## config.mk

```make
export PLATFORM = asap7
export DESIGN_NAME = spi_slave_fl
export DESIGN_NICKNAME = d
export VERILOG_FILES = /design/src/rtl/spi_slave_fl.sv
export SDC_FILE = /design/constraint.sdc
export NUM_CORES = 1
export LEC_CHECK = 0
export ABC_CLOCK_PERIOD_IN_PS = 450
export BUFFER_PORTS_ARGS = -buffer_cell BUFx2_ASAP7_75t_R
export CAP_MARGIN = 10
export CORE_AREA = 1 1 14.4 14.6
export CORNER = WC
export CTS_CLUSTER_SIZE = 16
export DETAILED_ROUTE_END_ITERATION = 10
export DIE_AREA = 0 0 15.4 15.6
export SYNTH_ARGS = -nofsm -noshare
export SYNTH_HDL_FRONTEND = slang
export SYNTH_SLANG_ARGS = --single-unit
export TNS_END_PERCENT = 5
```

## constraint.sdc

```tcl
# times in ps, capacitances in fF
create_clock -name clk_i -period 450 [get_ports clk_i]
set_input_delay 0 -clock clk_i [delete_from_list [all_inputs] [get_ports clk_i]]
set_output_delay 0 -clock clk_i [all_outputs]
set_load 2 [all_outputs]
```

## src/rtl/spi_slave_fl.sv

```systemverilog
// spi_slave_fl: device end of a single-lane SPI flash link; decodes command, 24-bit address, dummy and data fields.
// Define SPI_SLAVE_FL_READID_EN to build in READ ID (0x9F) answered from FLASH_ID.
module spi_slave_fl #(
   parameter bit          CPOL         = 1'b1,
   parameter bit          CPHA         = 1'b1,
   parameter int unsigned DUMMY_CYCLES = 8,
   parameter logic [23:0] FLASH_ID     = 24'h20BA19
) (
   input  logic        clk_i,
   input  logic        rst_ni,
   input  logic        ss_i,
   input  logic        sclk_i,
   input  logic        mosi_dq0_i,
   output logic        miso_dq1_o,
   output logic        miso_oe_o,
   output logic [7:0]  cmd_o,
   output logic [23:0] addr_o,
   output logic        cmd_valid_o,
   output logic        cmd_unknown_o,
   output logic [7:0]  wr_data_o,
   output logic        wr_valid_o,
   output logic        rd_req_o,
   input  logic [7:0]  rd_data_i,
   output logic        frame_done_o,
   output logic        busy_o
);
   typedef enum logic [2:0] {IDLE, CMD, ADDR, DUMMY, DOUT, DIN, IGNORE} state_e;
   state_e      state_q, state_d;
   logic [2:0]  sclk_q, ss_q;
   logic [1:0]  mosi_q;
   logic        arm_q;
   logic [7:0]  cnt_q, cnt_d, cmd_q, cmd_d, osr_q, osr_d, wd_q, wd_d, out_byte;
   logic [22:0] sr_q, sr_d;
   logic [23:0] addr_q, addr_d;
   logic [2:0]  ocnt_q, ocnt_d;
   logic        miso_q, miso_d, cv_q, cv_d, cu_q, cu_d, wv_q, wv_d, rr_q, rr_d, fd_q, fd_d;
   logic        rise, fall, sample, shift, mosi, ss_rise, ss_fall, is_id;

   assign rise    = sclk_q[1] & ~sclk_q[2];
   assign fall    = ~sclk_q[1] & sclk_q[2];
   assign sample  = (CPOL ^ CPHA) ? fall : rise;
   assign shift   = (CPOL ^ CPHA) ? rise : fall;
   assign mosi    = mosi_q[1];
   assign ss_rise = ss_q[1] & ~ss_q[2];
   // A frame only starts once ss has been seen high after reset, so a frame cut by reset is skipped.
   assign ss_fall = arm_q & ~ss_q[1] & ss_q[2];

`ifdef SPI_SLAVE_FL_READID_EN
   localparam bit ID_EN = 1'b1;
   logic [1:0] id_q, id_d;
   assign is_id    = cmd_q == 8'h9F;
   assign out_byte = !is_id ? rd_data_i : id_q == 2'd0 ? FLASH_ID[23:16] : id_q == 2'd1 ? FLASH_ID[15:8] : FLASH_ID[7:0];
   always_comb id_d = state_q != DOUT ? 2'd0 : !(shift && ocnt_q == 3'd0) ? id_q : id_q == 2'd2 ? 2'd0 : id_q + 2'd1;
   always_ff @(posedge clk_i or negedge rst_ni)
      if (!rst_ni) id_q <= 2'd0;
      else id_q <= id_d;
`else
   localparam bit ID_EN = 1'b0;
   logic unused_flash_id;
   assign unused_flash_id = ^FLASH_ID;
   assign is_id    = 1'b0;
   assign out_byte = rd_data_i;
`endif

   always_comb begin
      state_d = state_q;
      cnt_d   = sample ? cnt_q + 8'd1 : cnt_q;
      sr_d    = sample ? {sr_q[21:0], mosi} : sr_q;
      ocnt_d  = state_q == DOUT ? ocnt_q + {2'b0, shift} : 3'd0;
      osr_d   = osr_q;
      miso_d  = miso_q;
      cmd_d   = cmd_q;
      addr_d  = addr_q;
      wd_d    = wd_q;
      cv_d    = 1'b0;
      cu_d    = 1'b0;
      wv_d    = 1'b0;
      rr_d    = 1'b0;
      fd_d    = 1'b0;
      if (ss_rise) begin
         state_d = IDLE;
         fd_d    = arm_q;
      end else begin
         case (state_q)
            IDLE: if (ss_fall) begin
               state_d = CMD;
               cnt_d   = 8'd0;
            end
            CMD: if (sample && cnt_q == 8'd7) begin
               cmd_d = sr_d[7:0];
               cnt_d = 8'd0;
               cv_d  = 1'b1;
               if (sr_d[7:0] inside {8'h03, 8'h0B, 8'h02}) begin
                  state_d = ADDR;
                  cv_d    = 1'b0;
               end else if (ID_EN && sr_d[7:0] == 8'h9F) state_d = DOUT;
               else begin
                  state_d = IGNORE;
                  cu_d    = !(sr_d[7:0] inside {8'h06, 8'h04, 8'h66, 8'h99});
               end
            end
            ADDR: if (sample && cnt_q == 8'd23) begin
               addr_d  = {sr_q, mosi};
               cv_d    = 1'b1;
               cnt_d   = 8'd0;
               state_d = cmd_q == 8'h02 ? DIN : (cmd_q == 8'h0B && DUMMY_CYCLES != 0) ? DUMMY : DOUT;
               rr_d    = state_d == DOUT;
            end
            DUMMY: if (sample && cnt_q == 8'(DUMMY_CYCLES - 1)) begin
               state_d = DOUT;
               rr_d    = 1'b1;
            end
            // First shift of a byte loads it; the bit-6 shift prefetches the next one.
            DOUT: if (shift) begin
               miso_d = ocnt_q == 3'd0 ? out_byte[7] : osr_q[7];
               osr_d  = ocnt_q == 3'd0 ? {out_byte[6:0], 1'b0} : {osr_q[6:0], 1'b0};
               rr_d   = ocnt_q == 3'd1 && !is_id;
            end
            DIN: if (sample && cnt_q[2:0] == 3'd7) begin
               wd_d = sr_d[7:0];
               wv_d = 1'b1;
            end
            default: ;
         endcase
      end
   end

   always_ff @(posedge clk_i or negedge rst_ni) begin
      if (!rst_ni) begin
         sclk_q  <= {3{CPOL}};
         ss_q    <= 3'b000;
         mosi_q  <= 2'b00;
         arm_q   <= 1'b0;
         state_q <= IDLE;
         cnt_q   <= 8'd0;
         sr_q    <= 23'd0;
         ocnt_q  <= 3'd0;
         osr_q   <= 8'd0;
         miso_q  <= 1'b0;
         cmd_q   <= 8'd0;
         addr_q  <= 24'd0;
         wd_q    <= 8'd0;
         cv_q    <= 1'b0;
         cu_q    <= 1'b0;
         wv_q    <= 1'b0;
         rr_q    <= 1'b0;
         fd_q    <= 1'b0;
      end else begin
         sclk_q  <= {sclk_q[1:0], sclk_i};
         ss_q    <= {ss_q[1:0], ss_i};
         mosi_q  <= {mosi_q[0], mosi_dq0_i};
         arm_q   <= arm_q | ss_q[1];
         state_q <= state_d;
         cnt_q   <= cnt_d;
         sr_q    <= sr_d;
         ocnt_q  <= ocnt_d;
         osr_q   <= osr_d;
         miso_q  <= miso_d;
         cmd_q   <= cmd_d;
         addr_q  <= addr_d;
         wd_q    <= wd_d;
         cv_q    <= cv_d;
         cu_q    <= cu_d;
         wv_q    <= wv_d;
         rr_q    <= rr_d;
         fd_q    <= fd_d;
      end
   end

   assign miso_dq1_o    = miso_q;
   assign miso_oe_o     = state_q == DOUT && !ss_q[1];
   assign cmd_o         = cmd_q;
   assign addr_o        = addr_q;
   assign cmd_valid_o   = cv_q;
   assign cmd_unknown_o = cu_q;
   assign wr_data_o     = wd_q;
   assign wr_valid_o    = wv_q;
   assign rd_req_o      = rr_q;
   assign frame_done_o  = fd_q;
   assign busy_o        = state_q != IDLE;
endmodule

```

* Word-level counts from Yosys, hierarchy flattened
Index checks and enable logic that the tools add are counted.
Widths: inputs -> output; s select.
** Cells by class
- $add $sub $neg :: 2
- Equal/unequal tests :: 23
- Mux-type cells :: 37
- Bitwise operators :: 11
- Reductions and logical operators :: 17
** Operator list (number)
- $mux 8 :: 7
- $mux 3 :: 9
- $eq 8x2->1 const B :: 3
- $eq 8x3->1 const B :: 3
- $pmux 8 s3 :: 1
- $mux 1 :: 17
- $eq 8x4->1 const B :: 2
- $eq 3x3->1 const B :: 4
- $ne 3x3->1 const B :: 4
- $pmux 3 s4 :: 1
- $reduce_and 3->1 :: 4
- $add 8x1->8 const B :: 1
- $eq 8x5->1 const B :: 1
- $eq 8x7->1 const B :: 1
- $eq 8x8->1 const B :: 1
- $eq 3x1->1 const B :: 2
- $eq 3x2->1 const B :: 2
- $logic_not 3->1 :: 2
- $reduce_bool 3->1 :: 2
- $and 1x1->1 :: 5
- $not 1->1 :: 5
- $reduce_and 5->1 :: 1
- $reduce_bool 5->1 :: 1
- $logic_and 1x1->1 :: 4
- 6 further kinds :: 7
** Word-level totals
- Bits in registers :: 100
- Word-level logic and storage cells :: 109

* Depth between registers and ports, before layout
Gate-level depths: netlist (run 1).
- Word-level depth :: 10
- Gate-level depth with buffers :: 7

* Least setup slack after synthesis (run 1)
No wires, ideal clock.
- Kind :: reg2reg
- Start point :: register state_q[0]
- End point :: register addr_q[20], in the netlist addr_o[20]
- Setup time :: 37.7 ps
- Arrival time :: 408.5 ps
- Data required time :: 412.3 ps
- Setup slack :: 3.8 ps
- Cell stages (with the launch flop) :: 8
- Path buffers :: 2
- Period minus slack after synthesis :: 446.2 ps
- Cell sequence :: DFFASRHQNx1 > INVx1 > OR3x1 > OR4x1 > BUFx3 > BUFx3 > AND2x2 > AOI21x1
** On the way
- Word-level cells in the longest chain between the ends :: 2
** Ends and longest elaborated chain
- start: declaration :: line 28 : state_e state_q, state_d;
- start signal: assignment :: line 153 : state_q <= state_d;
- $eq 3x2->1 :: line 84 : case (state_q)
- $reduce_and 3->1 (no line)
- end signal: assignment :: line 160 : addr_q <= addr_d;
- end: declaration :: line 34 : logic [23:0] addr_q, addr_d;
Every way passes these cells.
A chain may end at the register's enable or synchronous reset.

* Final worst setup path (run 1)
- Start point :: register sclk_q[2]
- End point :: register cnt_q[6]
** On the way
- Word-level cells in the longest chain between the ends :: 6
- Elaborated cells between the ends (all ways) :: 10
- Those cells by class :: 6 x mux; 2 x bitwise; 2 x reduce/logical
** Ends and longest elaborated chain
- start: declaration :: line 29 : logic [2:0] sclk_q, ss_q;
- start signal: assignment :: line 130 : sclk_q <= {3{CPOL}};
- start signal: assignment :: line 149 : sclk_q <= {sclk_q[1:0], sclk_i};
- $not 1->1 * :: line 39 : assign rise = sclk_q[1] & ~sclk_q[2];
- $and 1x1->1 * :: line 39
- $mux 8 (tied with other cells) :: line 67 : cnt_d = sample ? cnt_q + 8'd1 : cnt_q;
- $mux 8 (on tied branches) :: line 102, 85, 89
- $pmux 8 s3 :: line 84
- $mux 8 * :: line 80 : if (ss_rise) begin
- net cnt_d[6] :: line 32 : logic [7:0] cnt_q, cnt_d, cmd_q, cmd_d, osr_q, osr_d, wd_q, wd_d, out_byte;
- end signal: assignment :: line 154 : cnt_q <= cnt_d;
- end: declaration :: line 32
Mark *: on every way through the listed nets, which the timed path passes. The rest lies on a longest branch.

==> summary.md, run 1 <==
| Metric | Value |
|---|---|
| Status | complete, no violations |
| Synth cell types | 33 |
| Vias | 4823 |
| Yosys warns | 1 |
| Nets@finish | 678 |
| Netlist Area Pre-Place | 69.7 sq um |
| M2 wire length | 528 um |
| DIE WIDTH | 15.4 um |
| Post-layout minimum cycle time | 434 ps |
| CP arrival | 501 ps |
| Switch share | 34.9% |
| Worst vdd ir | 1.54 mV |
| GP Congestion | 0.570 |
| Mapped Cells | 457 |
| Final period utilization | 96.4% |
| WL M4 | 100 um |
| R2R Setup Slk | 16 ps |
| FF-to-FF Start | sclk_q[2] |
| Synthesized area per cell | 0.153 sq um |
| FF-to-FF path depth | 6 |
| Core area | 180 sq um |
| Row cnt | 50 |
| Wire length on M3 | 662 um |
| CTS max path bufs | 2 |
| Clock latency at the later pin of the worst-skew pair | 97 ps |
| Drc violations | 0 |
| Hpwl dp | 979 um |
| DR vias/cell | 6.27 |
| #FFs+latches synth | 99 |
| Fin Setup TNS | 0 ps |
| Setup violations, final | 0 |
| Num CTS Buffers | 9 |
| Area Overhead vs Synth | 23.5% |
| Flop pwr share | 46.7% |
| Max Clock Skew | 7.74 ps |
| Pint | 0.000297 W |
| Worst-path fanout max | 10 |
| Initial DRC count | 103 |
| Initial cell density of the core | 38.7% |
| Worst slew pin tran | 185 ps |
| Share of layout cells above drive strength 1 | 36.2% |
| CTS H-tree depth | 3 |
| RSZ-0062 raised after global routing | no |
| Logic pwr share | 29.1% |
| Post-Route WL | 1.32 mm |
| R2r endpoint | cnt_q[6] |
| Register area share after synthesis | 53.8% |
| Antenna Nets Post-Route | 0 |
| Grt total ovfl | 0 |
| Largest net degree at the start of global routing | 52 |
| Worst path required time | 517 ps |
| Crit start category | register |
| CTS sink cnt | 99 |
| Hold Fails Final Rpt | 0 |
| GRT Overall Usage | 6.89% |
| Psw | 0.000159 W |
| Die ar. | 240 sq um |
| Slew Limit Fails | 0 |
| Port Buf Inserts | 60 |
| Headroom to the max-slew limit | 42.1% |
| First-pass GRT wire length | 2.16 mm |
| Crit end category | register |
| I/O pin count | 61 |
| Hold Crit Class | in2async |
| DR pass1 iterations | 4 |
| Maximum clock frequency | 2300 MHz |
| Clk pwr share | 24.2% |
| WL/cell | 1.72 um |
| Vias in the first global route | 4508 |
| Critical path class | reg2reg |
| Die Height | 15.6 um |
| TritonCTS clock tree | built |
| Clk slew on worst S/H paths | 43 ps |
| Diode count | 0 |
| Max cap viols | 0 |
| Top-area cell type share of the netlist area | 53.8% |
| Clock root buffer | BUFx4 |
| PD cells | 5310 mW/mm^2 |
| Leakage power | 919 nW |
| Area contributors post-synth | DFFASRHQNx1, AOI21x1, AND2x2 |
| Cell taking the most area after synthesis | DFFASRHQNx1 |
| Hold slack | 6.66 ps |
-- routing by layer --
layer / global-route usage, % / vias up / part of all wire, %
M1: - / 1826 / -
M2: 15.9 / 2717 / 40
M3: 13.9 / 238 / 50
M4: 1.82 / 42 / 7.6
M5: 2.15 / 0 / 2.5
M6: 0 / 0 / 0
M7: 0 / - / 0
-- power groups by stage --
stage          Combinational, W  Sequential, W  Clock (W)
3_5_place_dp           0.000124       0.000220          0
2_1_floorplan         0.0000961       0.000217          0
4_1_cts                0.000129       0.000215   0.000113
6_report               0.000133       0.000214   0.000111
3_3_place_gp           0.000123       0.000220          0
5_1_grt                0.000140       0.000216   0.000119
-- critical path, cell delays in order (launching register included) --
cell         delay, ps
DFFASRHQNx1        100
INVx2               16
OR5x1               93
BUFx6f              45
OR4x1               68
XOR2x2              54
AND2x2              28
-- metrics by stage --
step | power (W) | utilization (%) | cells | setup slack, ps | cell area [sq um]
after CTS | 0.000457 | 47.7 | 767 | 3.45 | 85.9
after floorplan | 0.000313 | - | 555 | 3.79 | 74.0
final | 0.000457 | 47.8 | 769 | 16.1 | 86.1
after global routing | 0.000475 | 47.8 | 769 | 4.65 | 86.1
after global placement | 0.000342 | 45.3 | 716 | 21.2 | 81.5
after detailed placement | 0.000344 | 45.3 | 716 | 12.0 | 81.5
-- worst max-delay path by stage --
stage	slack [ps]	startpoint	depth (start not counted)	to
after floorplan	4	state_q[0]	7	addr_o[20]
after CTS	3	state_q[0]	6	miso_oe_o
after global routing	5	sclk_q[2]	5	wr_data_o[4]
final	16	sclk_q[2]	6	cnt_q[6]
after global placement	21	sclk_q[2]	6	cmd_unknown_o
after detailed placement	12	sclk_q[1]	4	wr_data_o[3]
-- sequential cells by signal (all words and copies together), names as in the netlist, 2 cells and up --
name,cells
addr_o,24
sr_q,23
cmd_o,8
cnt_q,8
wr_data_o,8
osr_q,7
ocnt_q,3
sclk_q,3
ss_q,3
state_q,3
mosi_q,2
-- layout make-up --
class,count,area (sq um)
well taps,100,2.92
fillers,967,94.0
inverters,64,2.86
multi-input cells,267,27.3
clock buffers,12,1.37
clock inverters,3,0.262
tie cells,99,4.33
flip-flops and latches,99,37.5
repair buffers,125,9.58
-- kinds of logic after synthesis --
| group | share of synthesized area (%) |
|---|---|
| XOR/XNOR | 1.38 |
| AND/OR/NAND/NOR | 19.5 |
| flip-flops | 53.8 |
| AO/OA/AOI/OAI | 18.2 |
| other | 0.0627 |
| buffers and inverters | 7.05 |
-- synthesized netlist by cell type (all sizes together) --
cell type,n
AND4,5
AO32,2
NAND2,23
AND3,36
OR4,6
AND5,3
NOR3,1
OA21,20
OAI21,7
INV,64
AO21,16
BUF,26
DFFASRHQN,99
NAND3,1
AOI221,1
OA31,1
OA211,12
AO211,1
XNOR2,3
OAI22,1
XOR2,3
AND2,46
OR3,6
AOI21,49
OR2,11
NOR2,6
AO221,2
OR5,5
TIEHI,1
-- timing repair --
action                     4_1_cts  5_1_grt
hold buffers                    36        0
setup endpoints to repair        0       17
hold endpoints to repair        62        0
setup buffers                    0        2
-- cells in the final DEF (no fill, tap or decap), drive strengths merged, types with 3 or more instances in the layout --
master     instances
OR2               11
TIEHI             99
AND4               5
BUF              137
NAND2             23
XNOR2              3
AO21              16
OA21              20
INV               67
AOI21             49
OAI21              7
AND2              46
OR4                6
AND3              36
DFFASRHQN         99
OA211             12
XOR2               3
AND5               3
OR5                5
NOR2               6
OR3                6
No activity file was read; power rests on OpenSTA's default activity.
==> run 2, diff against run 1 <==
--- a/config.mk
+++ b/config.mk
@@ -8,11 +8,14 @@
 export ABC_CLOCK_PERIOD_IN_PS = 450
 export BUFFER_PORTS_ARGS = -buffer_cell BUFx2_ASAP7_75t_R
 export CAP_MARGIN = 10
+export CELL_PAD_IN_SITES_DETAIL_PLACEMENT = 1
+export CELL_PAD_IN_SITES_GLOBAL_PLACEMENT = 1
 export CORE_AREA = 1 1 14.4 14.6
 export CORNER = WC
 export CTS_CLUSTER_SIZE = 16
 export DETAILED_ROUTE_END_ITERATION = 10
 export DIE_AREA = 0 0 15.4 15.6
+export PLACE_DENSITY_LB_ADDON = 0.1
 export SYNTH_ARGS = -nofsm -noshare
 export SYNTH_HDL_FRONTEND = slang
 export SYNTH_SLANG_ARGS = --single-unit
==> run 2 against run 1 <==
  * Global-route usage grew 0.83 points
  * Critical endpoint is now cnt_q[7]
  * Sequential power about the same
  * Non-clock buffer count fell by 1
  * Worst hold slack improved by 3.9 ps
  * Sequential cell count stayed put
  * Utilization rose by 0.11 points
  * Clock skew grew 0.46 ps
  * Register-to-register slack about the same
  * Design area is 0.24% higher
  * Combinational power about the same
==> summary.md, run 2 (synthesis results as in run 1) <==
| Metric | Value |
|---|---|
| Commonest non-fill, non-tap cell in the layout | BUFx2 (unchanged) |
| Fin Setup TNS | 0 ps (unchanged) |
| CTS sink cnt | 99 (unchanged) |
| Fin cells | 769 (unchanged) |
| Hold Fails Final Rpt | 0 (unchanged) |
| DR pass1 iterations | 4 (unchanged) |
| Worst-path cell chain | OR5x1 > BUFx6f > OA21x2 > OR4x1 > AND2x2 (was INVx2 > OR5x1 > BUFx6f > OR4x1 > XOR2x2 > AND2x2) |
| R2r endpoint | cnt_q[7] (was cnt_q[6]) |
| FF-to-FF Start | sclk_q[1] (was sclk_q[2]) |
| Worst slew pin tran | 186 ps (was 185 ps) |
| Initial cell density of the core | 38.7% (unchanged) |
| WP buf/inv | 1 (was 2) |
| Num CTS Buffers | 9 (unchanged) |
| # fillers | 1214 (was 967) |
| Post-CTS Setup Inserts | 0 (unchanged) |
| Status | complete, no violations (unchanged) |
| PD cells | 5420 mW/mm^2 (was 5310 mW/mm^2) |
| Global Route M3 Usage | 16.2% (was 13.9%) |
| Leakage power | 925 nW (was 919 nW) |
| Max Clock Skew | 8.20 ps (was 7.74 ps) |
| Top delay family on crit path | simple AND/OR/NAND/NOR gates (unchanged) |
| Clock root buffer | BUFx4 (unchanged) |
| Die ar. | 240 sq um (unchanged) |
| Post-Route WL | 1.48 mm (was 1.32 mm) |
| CTS max path bufs | 2 (unchanged) |
| Hold Crit Class | in2reg (was in2async) |
| DIE WIDTH | 15.4 um (unchanged) |
| CP arrival | 528 ps (was 501 ps) |
| Clock latency at the later pin of the worst-skew pair | 99 ps (was 97 ps) |
| Crit end category | register (unchanged) |
| Most used routing layer in global routing | M2 (unchanged) |
| Worst Hold Depth | 6 |
| Area Overhead vs Synth | 23.8% (was 23.5%) |
| Largest stage delay on the critical path | 107 ps (was 100 ps) |
| Die Height | 15.6 um (unchanged) |
| Number of flip-flops under the largest register name | 24 (unchanged) |
| GP Congestion | 0.557 (was 0.570) |
| Grt M2 use | 17.4% (was 15.9%) |
| HP Start | rd_data_i[1] |
| Antenna Nets Post-Route | 0 (unchanged) |
| Area occupied by multi-input gates | 27.3 sq um (about the same) |
| Crit start category | register (unchanged) |
| DP Worst Slack | 8.63 ps (was 12.0 ps) |
| CTS H-tree depth | 3 (unchanged) |
| Core area | 180 sq um (unchanged) |
| Largest net degree at the start of global routing | 55 (was 52) |
| Final period utilization | 96.6% (was 96.4%) |
| Nets@finish | 677 (was 678) |
| Grt total ovfl | 0 (unchanged) |
| Drc violations | 0 (unchanged) |
| Headroom to the max-slew limit | 41.8% (was 42.1%) |
| DR vias/cell | 6.28 (was 6.27) |
| Dpl cells | 715 (was 716) |
| WL/cell | 1.92 um (was 1.72 um) |
| I/O pin count | 61 (unchanged) |
| Clk slew on worst S/H paths | 43 ps (about the same) |
| Hpwl dp | 1.04 mm (was 979 um) |
| Maximum clock frequency | 2300 MHz (about the same) |
| Initial DRC count | 111 (was 103) |
| Worst-path fanout max | 10 (unchanged) |
| Port Buf Inserts | 60 (unchanged) |
| WL M4 | 72 um (was 100 um) |
| Worst path required time | 543 ps (was 517 ps) |
| Placed inst area | 81.5 sq um (unchanged) |
| TritonCTS clock tree | built (unchanged) |
| Row cnt | 50 (unchanged) |
| Crit path from | sclk_q[1] (was sclk_q[2]) |
| R2R Setup Slk | 15 ps (was 16 ps) |
| Setup violations, final | 0 (unchanged) |
| Wire length on M3 | 751 um (was 662 um) |
| Worst Hold End | osr_q[2] |
| Commonest non-fill, non-tap cells in the layout | BUFx2, DFFASRHQNx1, TIEHIx1, INVx1, AOI21x1 (unchanged) |
| FF-to-FF path depth | 5 (was 6) |
| Critical path's slowest cell | DFFASRHQNx1 (unchanged) |
| PnR worst setup slack | 15.1 ps (was 16.1 ps) |
| GRT Overall Usage | 7.72% (was 6.89%) |
| M2 wire length | 615 um (was 528 um) |
| Share of layout cells above drive strength 1 | 36.0% (was 36.2%) |
| Post-layout minimum cycle time | 435 ps (was 434 ps) |
| Critical path class | reg2reg (unchanged) |
| Vias in the first global route | 4758 (was 4508) |
| First-pass GRT wire length | 2.39 mm (was 2.16 mm) |
| Slew Limit Fails | 0 (unchanged) |
| Vias | 4831 (was 4823) |
| Worst vdd ir | 1.81 mV (was 1.54 mV) |
| Power Total | 0.000467 W (was 0.000457 W) |
| M4 Usage GRT | 1.72% (was 1.82%) |
| RSZ-0062 raised after global routing | no (unchanged) |
| Post-route cell area | 86.3 sq um (was 86.1 sq um) |
| Register area | 37.5 sq um (unchanged) |
| Max cap viols | 0 (unchanged) |
| Diode count | 0 (unchanged) |
-- run 2: cell types whose count changed in the layout (fill, tap and decap cells not counted) --
cell and change:
INVx3 +1, INVx4 -1, INVx6 +1, BUFx6f +1
OR4x1 +1, OR4x2 -1, BUFx3 -1, BUFx10 +1
BUFx2 -2
-- run 2: worst reg2reg max path, stage delays in order, from the launching register on --
cell	delay, ps
DFFASRHQNx1	107
OR5x1	99
BUFx6f	46
OA21x2	40
OR4x1	88
AND2x2	51
-- run 2: metrics by stage --
stage	hold WS (ps)	utilization, %
after floorplan	-42.8	-
after global placement	6.96	45.3
after detailed placement	7.18	45.3
after CTS	6.38	47.9
after global routing	4.03	47.9
final	10.5	47.9
-- run 2: how the worst max path moves through the flow --
stage                               end  slack (ps)  cells after the start
after floorplan              addr_o[20]           4                      7
after global placement    cmd_unknown_o          19                      5
after detailed placement  cmd_unknown_o           9                      5
after CTS                 cmd_unknown_o           2                      5
after global routing           cnt_q[7]        0.02                      5
final                          cnt_q[7]          15                      5
-- run 2: repair_timing --
item / CTS / global route
endpoints found under the setup margin: 0 / 12
hold endpoints to repair: 66 / 0
hold buffers: 38 / 0
-- run 2: layout make-up --
class	count	area share, %
inverters	64	3.31
clock inverters	4	0.422
clock buffers	12	1.74
well taps	100	3.38
flip-flops and latches	99	43.5
repair buffers	124	11.1
multi-input cells	267	31.6
tie cells	99	5.02
-- run 2: where the power goes --
| group | total [W] | internal [W] | switching, W |
|---|---|---|---|
| clock | 0.000123 | 0.0000526 | 0.0000700 |
| combinational | 0.000131 | 0.0000615 | 0.0000684 |
| sequential | 0.000214 | 0.000187 | 0.0000267 |
| total | 0.000467 | 0.000301 | 0.000165 |
-- run 2: metal layers --
| layer | part of all wire (%) | vias up |
|---|---|---|
| M4 | 4.9 | 40 |
| M6 | 0 | 0 |
| M3 | 51 | 173 |
| M2 | 42 | 2793 |
| M5 | 2.6 | 0 |
| M7 | 0 | - |
| M1 | - | 1825 |
==> run 3, diff against run 2 <==
--- a/config.mk
+++ b/config.mk
@@ -15,6 +15,7 @@
 export CTS_CLUSTER_SIZE = 16
 export DETAILED_ROUTE_END_ITERATION = 10
 export DIE_AREA = 0 0 15.4 15.6
+export MAX_ROUTING_LAYER = M5
 export PLACE_DENSITY_LB_ADDON = 0.1
 export SYNTH_ARGS = -nofsm -noshare
 export SYNTH_HDL_FRONTEND = slang
==> run 3 against run 2 <==
  * Utilization shrank 0.11 points
  * Critical endpoint is now cmd_valid_o
  * Setup slack lost 4.1 ps
  * Sequential share of layout area grew 0.096 points
==> summary.md, run 3 (synthesis results as in run 1) <==
| Metric | Value |
|---|---|
| Grt total ovfl | 0 (unchanged) |
| Top delay family on crit path | compound AO/OA/AOI/OAI gates (was simple AND/OR/NAND/NOR gates) |
| WP buf/inv | 1 (unchanged) |
| CTS max path bufs | 2 (unchanged) |
| Initial cell density of the core | 38.7% (unchanged) |
| Area Overhead vs Synth | 23.5% (was 23.8%) |
| Die ar. | 240 sq um (unchanged) |
| Crit end category | register (unchanged) |
| Worst slew pin tran | 192 ps (was 186 ps) |
| Hold Crit Class | in2async (was in2reg) |
| Worst vdd ir | 1.72 mV (was 1.81 mV) |
| Power Total | 0.000464 W (was 0.000467 W) |
| GRT Overall Usage | 10.1% (was 7.72%) |
| Largest net degree at the start of global routing | 57 (was 55) |
| Core area | 180 sq um (unchanged) |
| CP arrival | 509 ps (was 528 ps) |
| Critical path class | reg2reg (unchanged) |
| Port Buf Inserts | 60 (unchanged) |
| Nets@finish | 675 (was 677) |
| Row cnt | 50 (unchanged) |
| CTS sink cnt | 99 (unchanged) |
| Leakage power | 919 nW (was 925 nW) |
| Drc violations | 0 (unchanged) |
| Post-Route WL | 1.49 mm (was 1.48 mm) |
| Die Height | 15.6 um (unchanged) |
| Clock root buffer | BUFx4 (unchanged) |
| Antenna Nets Post-Route | 0 (unchanged) |
| DIE WIDTH | 15.4 um (unchanged) |
| GP Congestion | 0.601 (was 0.557) |
| Clk pwr share | 25.6% (was 26.2%) |
| Worst path required time | 520 ps (was 543 ps) |
| Clock latency at the later pin of the worst-skew pair | 96 ps (was 99 ps) |
| Max Clock Skew | 7.19 ps (was 8.20 ps) |
| TritonCTS clock tree | built (unchanged) |
| WL/cell | 1.94 um (was 1.92 um) |
| Largest stage delay on the critical path | 101 ps (was 107 ps) |
| Fin Setup TNS | 0 ps (unchanged) |
| First-pass GRT wire length | 2.42 mm (was 2.39 mm) |
| Commonest non-fill, non-tap cell in the layout | BUFx2 (unchanged) |
| Status | complete, no violations (unchanged) |
| DR vias/cell | 6.24 (was 6.28) |
| Critical path's slowest cell | BUFx2 (was DFFASRHQNx1) |
| R2R Setup Slk | 11 ps (was 15 ps) |
| Post-layout minimum cycle time | 439 ps (was 435 ps) |
| Headroom to the max-slew limit | 40.1% (was 41.8%) |
| Flop pwr share | 46.2% (was 45.8%) |
| Crit start category | register (unchanged) |
| FF-to-FF path depth | 5 (unchanged) |
| Diode count | 0 (unchanged) |
| Initial DRC count | 108 (was 111) |
| Maximum clock frequency | 2280 MHz (was 2300 MHz) |
| RSZ-0062 raised after global routing | no (unchanged) |
| DR pass1 iterations | 3 (was 4) |
| PD cells | 5390 mW/mm^2 (was 5420 mW/mm^2) |
| Logic pwr share | 28.2% (was 27.9%) |
| I/O pin count | 61 (unchanged) |
| Psw | 0.000163 W (was 0.000165 W) |
| Commonest non-fill, non-tap cells in the layout | BUFx2, DFFASRHQNx1, TIEHIx1, INVx1, AOI21x1 (unchanged) |
| R2r endpoint | cmd_valid_o (was cnt_q[7]) |
| Hpwl dp | 1.02 mm (was 1.04 mm) |
| Slew Limit Fails | 0 (unchanged) |
| Setup violations, final | 0 (unchanged) |
| Crit path from | sclk_q[2] (was sclk_q[1]) |
| Worst-path fanout max | 30 (was 10) |
| Post-CTS Setup Inserts | 0 (unchanged) |
| FF-to-FF Start | sclk_q[2] (was sclk_q[1]) |
| Share of layout cells above drive strength 1 | 35.8% (was 36.0%) |
| Pint | 0.000300 W (was 0.000301 W) |
| Switch share | 35.1% (was 35.3%) |
| Final period utilization | 97.6% (was 96.6%) |
| Vias | 4787 (was 4831) |
| Max cap viols | 0 (unchanged) |
| CTS H-tree depth | 3 (unchanged) |
| Num CTS Buffers | 9 (unchanged) |
| Clk slew on worst S/H paths | 44 ps (was 43 ps) |
| Vias in the first global route | 4822 (was 4758) |
| Number of flip-flops under the largest register name | 24 (unchanged) |
| Worst-path cell chain | BUFx2 > AO211x2 > AO221x1 > OA211x2 > OA21x2 (was OR5x1 > BUFx6f > OA21x2 > OR4x1 > AND2x2) |
| Hold Fails Final Rpt | 0 (unchanged) |
==> run 3: power by group through the flow <==
stage / registers, W / clock network (W) / logic, W
floorplan: 0.000217 / 0 / 0.0000961
global placement: 0.000219 / 0 / 0.000125
detailed placement: 0.000220 / 0 / 0.000126
CTS: 0.000215 / 0.000121 / 0.000131
global route: 0.000217 / 0.000126 / 0.000138
finish: 0.000214 / 0.000119 / 0.000131
==> run 3: how the worst max path moves through the flow <==
stage	end	slack (ps)	depth (start not counted)
after CTS	cmd_unknown_o	5	5
after detailed placement	cmd_unknown_o	11	5
final	cmd_valid_o	11	5
after floorplan	addr_o[20]	4	7
after global routing	wr_data_o[4]	1	5
after global placement	cmd_unknown_o	16	5
==> run 3: stage by stage <==
step                      util, %  cells  setup WS (ps)  cell area [sq um]  hold WS [ps]
after floorplan                 -    555           3.79               74.0         -42.8
after global placement       45.3    714           15.6               81.5          6.90
after detailed placement     45.3    714           11.0               81.5          6.93
after CTS                    47.8    767           5.03               86.1          5.62
after global routing         47.8    767           1.19               86.1          3.72
final                        47.8    767           11.0               86.1          3.96
==> run 3: layout make-up <==
class | instances | area (sq um)
Fill cell | 1223 | 93.9
Sequential cell | 99 | 37.5
Multi-Input combinational cell | 267 | 27.3
Timing Repair Buffer | 122 | 9.42
Tie cell | 99 | 4.33
Tap cell | 100 | 2.92
Inverter | 64 | 2.86
Clock buffer | 13 | 1.55
Clock inverter | 3 | 0.233
==> run 3: timing repair <==
item	in CTS	in global routing
endpoints found under the setup margin	0	6
hold endpoints to repair	70	0
hold buffers	37	0
==> run 3: routing by layer <==
| layer | part of all wire, % | vias to the layer above | wire length, um | track usage, % |
|---|---|---|---|---|
| M1 | - | 1821 | - | - |
| M2 | 43 | 2775 | 634 | 17.8 |
| M3 | 50 | 153 | 738 | 15.9 |
| M4 | 4.5 | 38 | 67 | 1.72 |
| M5 | 3.0 | 0 | 45 | 2.44 |
| M6 | 0 | 0 | 0 | - |
| M7 | 0 | - | 0 | - |
==> run 3: worst reg2reg max path, delay by kind of cell (launching register included) <==
kind | cells | stage delay (ps)
AOI/OAI and AO/OA | 4 | 212
buffers and inverters | 1 | 102
DFF | 1 | 100
